**config.mk**
```make
export PLATFORM = asap7
export DESIGN_NAME = uart_rx_fifo_flat
export DESIGN_NICKNAME = d
export VERILOG_FILES = /design/src/rtl/uart_rx_fifo_if.sv /design/src/rtl/uart_rx_fifo.sv /design/src/flat_wrapper.sv
export SDC_FILE = /design/constraint.sdc
export NUM_CORES = 1
export LEC_CHECK = 0
export BUFFER_PORTS_ARGS = -buffer_cell BUFx2_ASAP7_75t_R
export CAP_MARGIN = 20
export CORE_MARGIN = 1.2
export CORE_UTILIZATION = 55
export CORNER = WC
export DETAILED_ROUTE_END_ITERATION = 7
export HOLD_SLACK_MARGIN = 2.0
export PLACE_DENSITY = 0.76
export SLEW_MARGIN = 20
export SYNTH_ARGS = -nofsm -noshare
export SYNTH_HDL_FRONTEND = slang
export SYNTH_SLANG_ARGS = --single-unit
```
**constraint.sdc**
```tcl
# times in ps, capacitances in fF
create_clock -name clk -period 475 [get_ports clk]
set_input_delay 95 -clock clk [delete_from_list [all_inputs] [get_ports clk]]
set_output_delay 95 -clock clk [all_outputs]
set_load 2 [all_outputs]
```
**src/rtl/uart_rx_fifo_if.sv**
```systemverilog
// Receive-side bus of uart_rx_fifo: serial input, FWFT byte stream and sticky error flags.
// The slave modport is the receiver's view; the master modport is the host/driver view.
interface uart_rx_fifo_if #(
  parameter int DEPTH_LOG2 = 4
);
  logic                  rxd;
  logic [7:0]            rdata;
  logic                  rvalid;
  logic                  rready;
  logic [DEPTH_LOG2:0]   count;
  logic                  overrun;
  logic                  frame_err;
  logic                  clear_err;

  modport slave (
    input  rxd, rready, clear_err,
    output rdata, rvalid, count, overrun, frame_err
  );

  modport master (
    output rxd, rready, clear_err,
    input  rdata, rvalid, count, overrun, frame_err
  );
endinterface

```
**src/rtl/uart_rx_fifo.sv**
```systemverilog
// 8N1 UART receiver with start-glitch rejection, framing/overrun detection and a
// first-word-fall-through receive FIFO drained by the host through rvalid/rready.
module uart_rx_fifo #(
  parameter int SERIAL_WCNT = 100,
  parameter int DEPTH_LOG2  = 4
) (
  input  logic          clk,
  input  logic          rst,
  uart_rx_fifo_if.slave bus
);
  localparam int DEPTH = 1 << DEPTH_LOG2;
  localparam int CW    = $clog2(SERIAL_WCNT);

  localparam logic [CW-1:0]         CNT_HALF = CW'(SERIAL_WCNT / 2 - 1);
  localparam logic [CW-1:0]         CNT_BIT  = CW'(SERIAL_WCNT - 1);
  localparam logic [CW-1:0]         CNT_ONE  = CW'(1);
  localparam logic [DEPTH_LOG2-1:0] PTR_ONE  = DEPTH_LOG2'(1);
  localparam logic [DEPTH_LOG2:0]   OCC_ONE  = (DEPTH_LOG2 + 1)'(1);
  localparam logic [DEPTH_LOG2:0]   OCC_FULL = (DEPTH_LOG2 + 1)'(DEPTH);

  localparam logic [2:0] ST_IDLE  = 3'd0;
  localparam logic [2:0] ST_START = 3'd1;
  localparam logic [2:0] ST_DATA  = 3'd2;
  localparam logic [2:0] ST_STOP  = 3'd3;
  localparam logic [2:0] ST_BREAK = 3'd4;

  logic [1:0]            r_sync;
  logic [2:0]            r_state;
  logic [CW-1:0]         r_cnt;
  logic [2:0]            r_idx;
  logic [7:0]            r_shift;
  logic                  r_push;
  logic [7:0]            r_mem [DEPTH];
  logic [DEPTH_LOG2-1:0] r_wptr;
  logic [DEPTH_LOG2-1:0] r_rptr;
  logic [DEPTH_LOG2:0]   r_count;
  logic                  r_overrun;
  logic                  r_frame_err;

  logic w_rx_s;
  logic w_samp;
  logic w_rvalid;
  logic w_full;
  logic w_pop;
  logic w_wr;
  logic w_ovr_set;
  logic w_ferr_set;

  assign w_rx_s     = r_sync[1];
  assign w_samp     = (r_cnt == '0);
  assign w_rvalid   = (r_count != '0);
  assign w_full     = (r_count == OCC_FULL);
  assign w_pop      = w_rvalid && bus.rready;
  // A full FIFO still takes the byte when the head leaves in the same cycle.
  assign w_wr       = r_push && (!w_full || w_pop);
  assign w_ovr_set  = r_push && w_full && !w_pop;
  assign w_ferr_set = (r_state == ST_STOP) && w_samp && !w_rx_s;

  always_ff @(posedge clk) begin
    if (rst) r_sync <= 2'b11;
    else     r_sync <= {r_sync[0], bus.rxd};
  end

  always_ff @(posedge clk) begin
    if (rst) begin
      r_state <= ST_IDLE;
      r_cnt   <= '0;
      r_idx   <= '0;
      r_shift <= '0;
      r_push  <= 1'b0;
    end else begin
      r_push <= 1'b0;
      case (r_state)
        ST_IDLE: begin
          if (!w_rx_s) begin
            r_state <= ST_START;
            r_cnt   <= CNT_HALF;
          end
        end
        ST_START: begin
          if (!w_samp) r_cnt <= r_cnt - CNT_ONE;
          else if (!w_rx_s) begin
            r_state <= ST_DATA;
            r_idx   <= '0;
            r_cnt   <= CNT_BIT;
          end else r_state <= ST_IDLE;
        end
        ST_DATA: begin
          if (!w_samp) r_cnt <= r_cnt - CNT_ONE;
          else begin
            r_shift <= {w_rx_s, r_shift[7:1]};
            r_cnt   <= CNT_BIT;
            r_idx   <= r_idx + 3'd1;
            if (r_idx == 3'd7) r_state <= ST_STOP;
          end
        end
        ST_STOP: begin
          if (!w_samp) r_cnt <= r_cnt - CNT_ONE;
          else if (w_rx_s) begin
            r_push  <= 1'b1;
            r_state <= ST_IDLE;
          end else r_state <= ST_BREAK;
        end
        ST_BREAK: begin
          // Wait out a held-low line so a break yields a single framing error.
          if (w_rx_s) r_state <= ST_IDLE;
        end
        default: r_state <= ST_IDLE;
      endcase
    end
  end

  always_ff @(posedge clk) begin
    if (w_wr) r_mem[r_wptr] <= r_shift;
  end

  always_ff @(posedge clk) begin
    if (rst) begin
      r_wptr  <= '0;
      r_rptr  <= '0;
      r_count <= '0;
    end else begin
      if (w_wr)  r_wptr <= r_wptr + PTR_ONE;
      if (w_pop) r_rptr <= r_rptr + PTR_ONE;
      case ({w_wr, w_pop})
        2'b10:   r_count <= r_count + OCC_ONE;
        2'b01:   r_count <= r_count - OCC_ONE;
        default: r_count <= r_count;
      endcase
    end
  end

  always_ff @(posedge clk) begin
    if (rst) begin
      r_overrun   <= 1'b0;
      r_frame_err <= 1'b0;
    end else begin
      if (w_ovr_set)          r_overrun <= 1'b1;
      else if (bus.clear_err) r_overrun <= 1'b0;
      if (w_ferr_set)         r_frame_err <= 1'b1;
      else if (bus.clear_err) r_frame_err <= 1'b0;
    end
  end

  assign bus.rvalid    = w_rvalid;
  assign bus.rdata     = w_rvalid ? r_mem[r_rptr] : 8'h00;
  assign bus.count     = r_count;
  assign bus.overrun   = r_overrun;
  assign bus.frame_err = r_frame_err;
endmodule

```
**src/flat_wrapper.sv**
```systemverilog
// flat-port wrapper written by rule: the top's interface ports become plain ports
module uart_rx_fifo_flat 
#(
  parameter int SERIAL_WCNT = 100,
  parameter int DEPTH_LOG2  = 4
)
  (clk, rst, bus_rxd, bus_rready, bus_clear_err, bus_rdata, bus_rvalid, bus_count, bus_overrun, bus_frame_err);
  uart_rx_fifo_if #(.DEPTH_LOG2(DEPTH_LOG2)) bus_i ();
  input  logic clk;
  input  logic rst;
  input wire logic [$bits(bus_i.rxd)-1:0] bus_rxd;
  input wire logic [$bits(bus_i.rready)-1:0] bus_rready;
  input wire logic [$bits(bus_i.clear_err)-1:0] bus_clear_err;
  output wire logic [$bits(bus_i.rdata)-1:0] bus_rdata;
  output wire logic [$bits(bus_i.rvalid)-1:0] bus_rvalid;
  output wire logic [$bits(bus_i.count)-1:0] bus_count;
  output wire logic [$bits(bus_i.overrun)-1:0] bus_overrun;
  output wire logic [$bits(bus_i.frame_err)-1:0] bus_frame_err;
  assign bus_i.rxd = bus_rxd;
  assign bus_i.rready = bus_rready;
  assign bus_i.clear_err = bus_clear_err;
  assign bus_rdata = bus_i.rdata;
  assign bus_rvalid = bus_i.rvalid;
  assign bus_count = bus_i.count;
  assign bus_overrun = bus_i.overrun;
  assign bus_frame_err = bus_i.frame_err;
  uart_rx_fifo #(.SERIAL_WCNT(SERIAL_WCNT), .DEPTH_LOG2(DEPTH_LOG2)) u_core (.clk(clk), .rst(rst), .bus(bus_i));
endmodule
```
==> reports/qor.txt, run 1 <==
Outcome - finished, violations left
Violated checks - setup timing
R2R Setup Slk - -17 ps
VDD IR max - 3410 uV
PwrDens - 9070 nW/um^2
Non-Filler Instances - 1111
# clock sinks - 171
DRC - 0
Max Root-Sink Buffers - 2
Cell taking the most area after synthesis - DFFHQNx1
Unrepaired setup endpoints after global routing - yes
Final Worst Setup Slack - -159 ps
Post-synth top area share - 40.4%
Fmax - 1580 MHz
Final wirelength - 2240 um
Largest net degree at the start of global routing - 33
Initial cell density of the core - 56.9%
Area contributors post-synth - DFFHQNx1, NAND2x1, OA21x2
Crit path capture type - output port
Setup-failing EPs final - 10
Inst Count DP - 1071
Number of vias per cell - 7.31
Max Cap Viol - 0
Fillers - 1088
Crit path time final - 634 ps
Number of distinct library cells after synthesis - 38
CP required - 380 ps
Die area - 302 sq um
Yosys warning count - 1
Core Util, Final - 61.9%
Worst-path maximum fanout - 18
Clock input transition at the sequential cells of the worst setup and hold paths - 26 ps
Via count - 8126
Die height - 17.4 um
Worst path top cell family by delay - flip-flops
Slowest CP cell - DFFHQNx3
Post-synthesis async set-or-reset flop share - 0%
Synthesized instance count - 977
Gr ovfl total - 0
Clk_skew - 9.39 ps
Final Slew Violations - 0
Cell Area, Synth - 124 sq um
Area grow syn2layout - 8.83%
Most common cell in the netlist - DFFHQNx1
Final ANT Viol Nets - 0
Fin nets - 997
Inserted Clock Buffers - 17
Synthesized net count - 984
Hold Crit Class - in2reg
CTS Root Cell - BUFx4
Detailed Place HPWL - 1570 um
First-pass GRT wire length - 3590 um
Critical path cell sequence - BUFx12f > BUFx6f > OA211x2 > OR3x1 > AO32x1 > BUFx3
PnR Total Power - 1.22 mW
H-tree depth - 4
Final hold vios - 0
Initial DRC count - 188
Flops & latches, synth - 171
Ratio of cells with drive above 1 in the final layout - 36.9%
Setup TNS - -1245 ps
CTS tree - done
Crit path largest cell delay - 134 ps
Final GP Congestion - 0.554
Critical path class - reg2out
Die span in x - 17.4 um
Worst skew pair latency - 128 ps
Rel. slew slack - 33.7%
Leakage power - 1860 nW
Core area - 217 sq um
Crit path DAT - 539 ps
Synth cell count leaders - DFFHQNx1, NAND2x1, INVx1
I/O pin count - 21
Final Cycle Share - 133%
Startpoint class of the critical path - flip-flop
Total track usage - 9.17%
Wirelength per Cell - 2.01 um
Syn_area_per_cell - 0.126 sq um
Row count - 54
Hold_ws - 29.2 ps
WP buf/inv - 3
Part of the Yosys area used for sequential elements - 40.4%
Main synth FF type - DFFHQNx1
Vias in the first global route - 7288
DR pass1 iterations - 4
Ant diodes - 0
# port buffers - 20
Slew @ Worst Pin - 212 ps
-- power breakdown --
| part | internal [mW] | switching, mW |
|---|---|---|
| clock | 0.188 | 0.137 |
| combinational | 0.250 | 0.226 |
| sequential | 0.388 | 0.0292 |
| total | 0.825 | 0.393 |
-- area by class of cell --
type	count	area, sq um	area share [%]
tap	108	3.15	2.34
timing repair buffer	80	7.79	5.79
inverter	101	4.46	3.32
sequential	171	49.9	37.1
clock inverter	9	1.82	1.36
multi-input combinational	619	62.3	46.3
clock buffer	23	5.07	3.77
-- routing by layer --
| metal | track usage, % | wire, um |
|---|---|---|
| M5 | 1.81 | 34 |
| M2 | 22.3 | 930 |
| M7 | 0 | 0 |
| M4 | 2.29 | 186 |
| M6 | 0 | 0 |
| M3 | 18.1 | 1090 |
-- metrics by stage --
step / setup WS [ps] / instance area, sq um
finish: -159 / 134
floorplan: -26.8 / 124
detailed placement: -24.6 / 126
global placement: -19.9 / 126
CTS: -158 / 134
global route: -173 / 134
-- state kept, by name, indices dropped and copies added (netlist names), named ones only --
signal and cells:
u_core.r_rptr 4, u_core.bus.overrun 1, u_core.bus.frame_err 1, u_core.r_mem 128, u_core.r_wptr 4, u_core.r_state 3, u_core.r_shift 8, u_core.r_idx 3
u_core.r_push 1, u_core.r_cnt 7, u_core.bus.count 5, u_core.r_sync 2
-- what timing repair did --
action	CTS	global route
setup buffers	5	2
setup endpoints to repair	10	26
endpoints found under the hold margin	1	2
pin swaps	10	0
resized for setup	22	13
hold buffers	1	1
-- final timing paths --
kind	endpoint	cells after the start	from
worst max-delay path	bus_rdata[4]	6	flip-flop
worst min-delay path	u_core.r_sync[0]$_SDFF_PP1_	3	bus_rxd
worst max register to register	u_core.bus.count[3]$_SDFFE_PP0P_	10	u_core.bus.count[0]$_SDFFE_PP0P_
worst min register to register	u_core.r_sync[1]$_SDFF_PP1_	1	u_core.r_sync[0]$_SDFF_PP1_
-- tightest hold or removal path: stages --
cell	delay [ps]
BUFx2	23
BUFx2	26
OR2x2	32
-- cells by family after synthesis --
family                   count (synthesis)  share of synthesized area, %
AO/OA/AOI/OAI                          265                          23.6
XOR/XNOR                                 7                         0.909
adder cells (fa/ha/maj)                  2                         0.330
buffers and inverters                  187                          9.39
flip-flops                             171                          40.4
AND/OR/NAND/NOR                        345                          25.4
-- layout by cell type, fill, tap and decap left out, types with 10 or more instances in the layout --
cell / synthesis / layout
DFFHQNx1: 171 / 170
NAND2x1: 140 / 139
INVx1: 101 / 100
OA21x2: 88 / 88
OA211x2: 71 / 71
AND2x2: 69 / 69
AOI21x1: 56 / 56
OR3x1: 51 / 51
BUFx2: 61 / 49
AO21x1: 30 / 30
NOR2x1: 27 / 27
AND3x1: 26 / 26
BUFx10: 0 / 17
BUFx3: 16 / 11
BUFx6f: 5 / 10
No activity file was read; power rests on OpenSTA's default activity.
==> inputs of run 2 (changes only) <==
--- a/config.mk
+++ b/config.mk
@@ -8,11 +8,11 @@
 export BUFFER_PORTS_ARGS = -buffer_cell BUFx2_ASAP7_75t_R
 export CAP_MARGIN = 20
 export CORE_MARGIN = 1.2
-export CORE_UTILIZATION = 55
+export CORE_UTILIZATION = 45
 export CORNER = WC
 export DETAILED_ROUTE_END_ITERATION = 7
 export HOLD_SLACK_MARGIN = 2.0
-export PLACE_DENSITY = 0.76
+export PLACE_DENSITY = 0.65
 export SLEW_MARGIN = 20
 export SYNTH_ARGS = -nofsm -noshare
 export SYNTH_HDL_FRONTEND = slang
==> reports/qor.txt, run 2 (synthesis gave the netlist of run 1 again) <==
Non-Filler Instances - 1129 (was 1111)
Ant diodes - 0 (unchanged)
CP required - 380 ps (about the same)
H-tree depth - 4 (unchanged)
Leakage power - 1910 nW (was 1860 nW)
Area occupied by multi-input gates - 62.3 sq um (unchanged)
Hold_ws - 8.25 ps (was 29.2 ps)
Setup TNS - -1214 ps (was -1245 ps)
Die area - 360 sq um (was 302 sq um)
Top reg by flops - u_core.r_mem (unchanged)
Core Util, Final - 51.0% (was 61.9%)
Worst-path maximum fanout - 8 (was 18)
Initial cell density of the core - 46.2% (was 56.9%)
Startpoint class of the critical path - flip-flop (unchanged)
Setup-failing EPs final - 10 (unchanged)
Max Root-Sink Buffers - 2 (unchanged)
# clock sinks - 171 (unchanged)
Gr ovfl total - 0 (unchanged)
Final Slew Violations - 0 (unchanged)
Row count - 60 (was 54)
Hold Startpoint - rst (was bus_rxd)
# port buffers - 20 (unchanged)
Wirelength per Cell - 2.16 um (was 2.01 um)
Fin nets - 1003 (was 997)
CTS tree - done (unchanged)
First-pass GRT wire length - 3880 um (was 3590 um)
Register area - 49.9 sq um (unchanged)
Crit path capture type - output port (unchanged)
Core area - 268 sq um (was 217 sq um)
CTS Root Cell - BUFx4 (unchanged)
Most common cell after layout, fill and taps aside - DFFHQNx1 (unchanged)
Final GP Congestion - 0.542 (was 0.554)
Max reg flops - 128 (unchanged)
Fillers - 1360 (was 1088)
Slowest CP cell - DFFHQNx3 (unchanged)
Number of vias per cell - 7.35 (was 7.31)
Final ANT Viol Nets - 0 (unchanged)
Final wirelength - 2440 um (was 2240 um)
WL M4 - 192 um (was 186 um)
Top cell by count, worst path - BUFx12f
Unrepaired setup endpoints after global routing - yes (unchanged)
DR pass1 iterations - 4 (unchanged)
Ratio of cells with drive above 1 in the final layout - 37.3% (was 36.9%)
Area grow syn2layout - 10.6% (was 8.83%)
Outcome - finished, violations left (unchanged)
WP buf/inv - 3 (unchanged)
Clk_skew - 10.5 ps (was 9.39 ps)
Critical path class - reg2out (unchanged)
Via count - 8297 (was 8126)
R2R Setup Slk - -19 ps (was -17 ps)
Final Cycle Share - 132% (was 133%)
Initial DRC count - 197 (was 188)
Clock input transition at the sequential cells of the worst setup and hold paths - 29 ps (was 26 ps)
Inst Count DP - 1083 (was 1071)
Rel. slew slack - 28.9% (was 33.7%)
Hold Crit Class - in2reg (unchanged)
Critical path cell sequence - BUFx12f > BUFx12f > OA211x2 > AO21x1 > OA21x2 > AO32x1 > BUFx3 (was BUFx12f > BUFx6f > OA211x2 > OR3x1 > AO32x1 > BUFx3)
Max Cap Viol - 0 (unchanged)
I/O pin count - 21 (unchanged)
Largest net degree at the start of global routing - 25 (was 33)
Worst skew pair latency - 128 ps (about the same)
Crit path DAT - 532 ps (was 539 ps)
Final hold vios - 0 (unchanged)
Most frequent cells in the layout - DFFHQNx1, NAND2x1, INVx1 (unchanged)
Place WS - -30.2 ps (was -24.6 ps)
Final Worst Setup Slack - -152 ps (was -159 ps)
DRC - 0 (unchanged)
Fmax - 1600 MHz (was 1580 MHz)
VDD IR max - 4070 uV (was 3410 uV)
Die span in x - 19.0 um (was 17.4 um)
PwrDens - 9090 nW/um^2 (was 9070 nW/um^2)
Die height - 19.0 um (was 17.4 um)
Inserted Clock Buffers - 17 (unchanged)
DR WL M3 - 1170 um (was 1090 um)
Worst path top cell family by delay - compound AO/OA/AOI/OAI gates (was flip-flops)
Violated checks - setup timing (unchanged)
Detailed Place HPWL - 1620 um (was 1570 um)
Crit path time final - 627 ps (was 634 ps)
Vias in the first global route - 7515 (was 7288)
R2r startpoint - u_core.bus.count[0]$_SDFFE_PP0P_ (unchanged)
M2 layer wirelength in the final routing - 1050 um (was 930 um)
Top flop regs - u_core.r_mem: 128 flops, u_core.r_shift: 8 flops, u_core.r_cnt: 7 flops (unchanged)
Crit path largest cell delay - 119 ps (was 134 ps)
Total track usage - 8.37% (was 9.17%)
Slew @ Worst Pin - 228 ps (was 212 ps)
==> run 2: cell types whose count changed in the layout (fill, tap and decap cells not counted), sizes merged <==
cell     previous run  this run
INV               106       105
CKINVDC             4         5
BUF               103       109
==> run 2: repair_timing <==
action,CTS,global route
pin swaps,3,1
endpoints found under the setup margin,10,19
resized for setup,45,9
cloned,6,0
hold buffers,1,1
endpoints found under the hold margin,1,1
setup buffers,5,2
==> run 2: area by class of cell <==
cell class              count  share of cell area, %
clock inverters             9                   1.49
flip-flops and latches    171                   36.5
repair buffers             86                   6.87
clock buffers              23                   3.71
inverters                 101                   3.25
well taps                 120                   2.56
multi-input cells         619                   45.6
==> run 2: path summary, 6_finish.rpt <==
check | endpoint | cells after the start
worst min-delay path | u_core.r_cnt[1]$_SDFFE_PP0P_ | 2
worst min register to register | u_core.r_sync[1]$_SDFF_PP1_ | 1
worst max-delay path | bus_rdata[1] | 7
worst max register to register | u_core.bus.count[3]$_SDFFE_PP0P_ | 10
==> run 2: where the power goes <==
part	leakage, nW	switching, mW	internal [mW]
clock network	123	0.139	0.188
logic	1300	0.234	0.264
registers	488	0.0277	0.388
==> run 2: per-stage QoR <==
step	power, mW	area, sq um
3_5_place_dp	0.878	126
6_report	1.24	137
2_1_floorplan	0.822	124
5_1_grt	1.28	137
4_1_cts	1.24	136
3_3_place_gp	0.877	126
==> run 2: per-layer routing <==
layer | vias to the layer above | global-route usage (%) | part of all wire, %
M1 | 3275 | - | -
M2 | 4610 | 21.2 | 43
M3 | 390 | 16.4 | 48
M4 | 22 | 1.94 | 7.9
M5 | 0 | 1.21 | 0.98
M6 | 0 | 0 | 0
M7 | - | 0 | 0
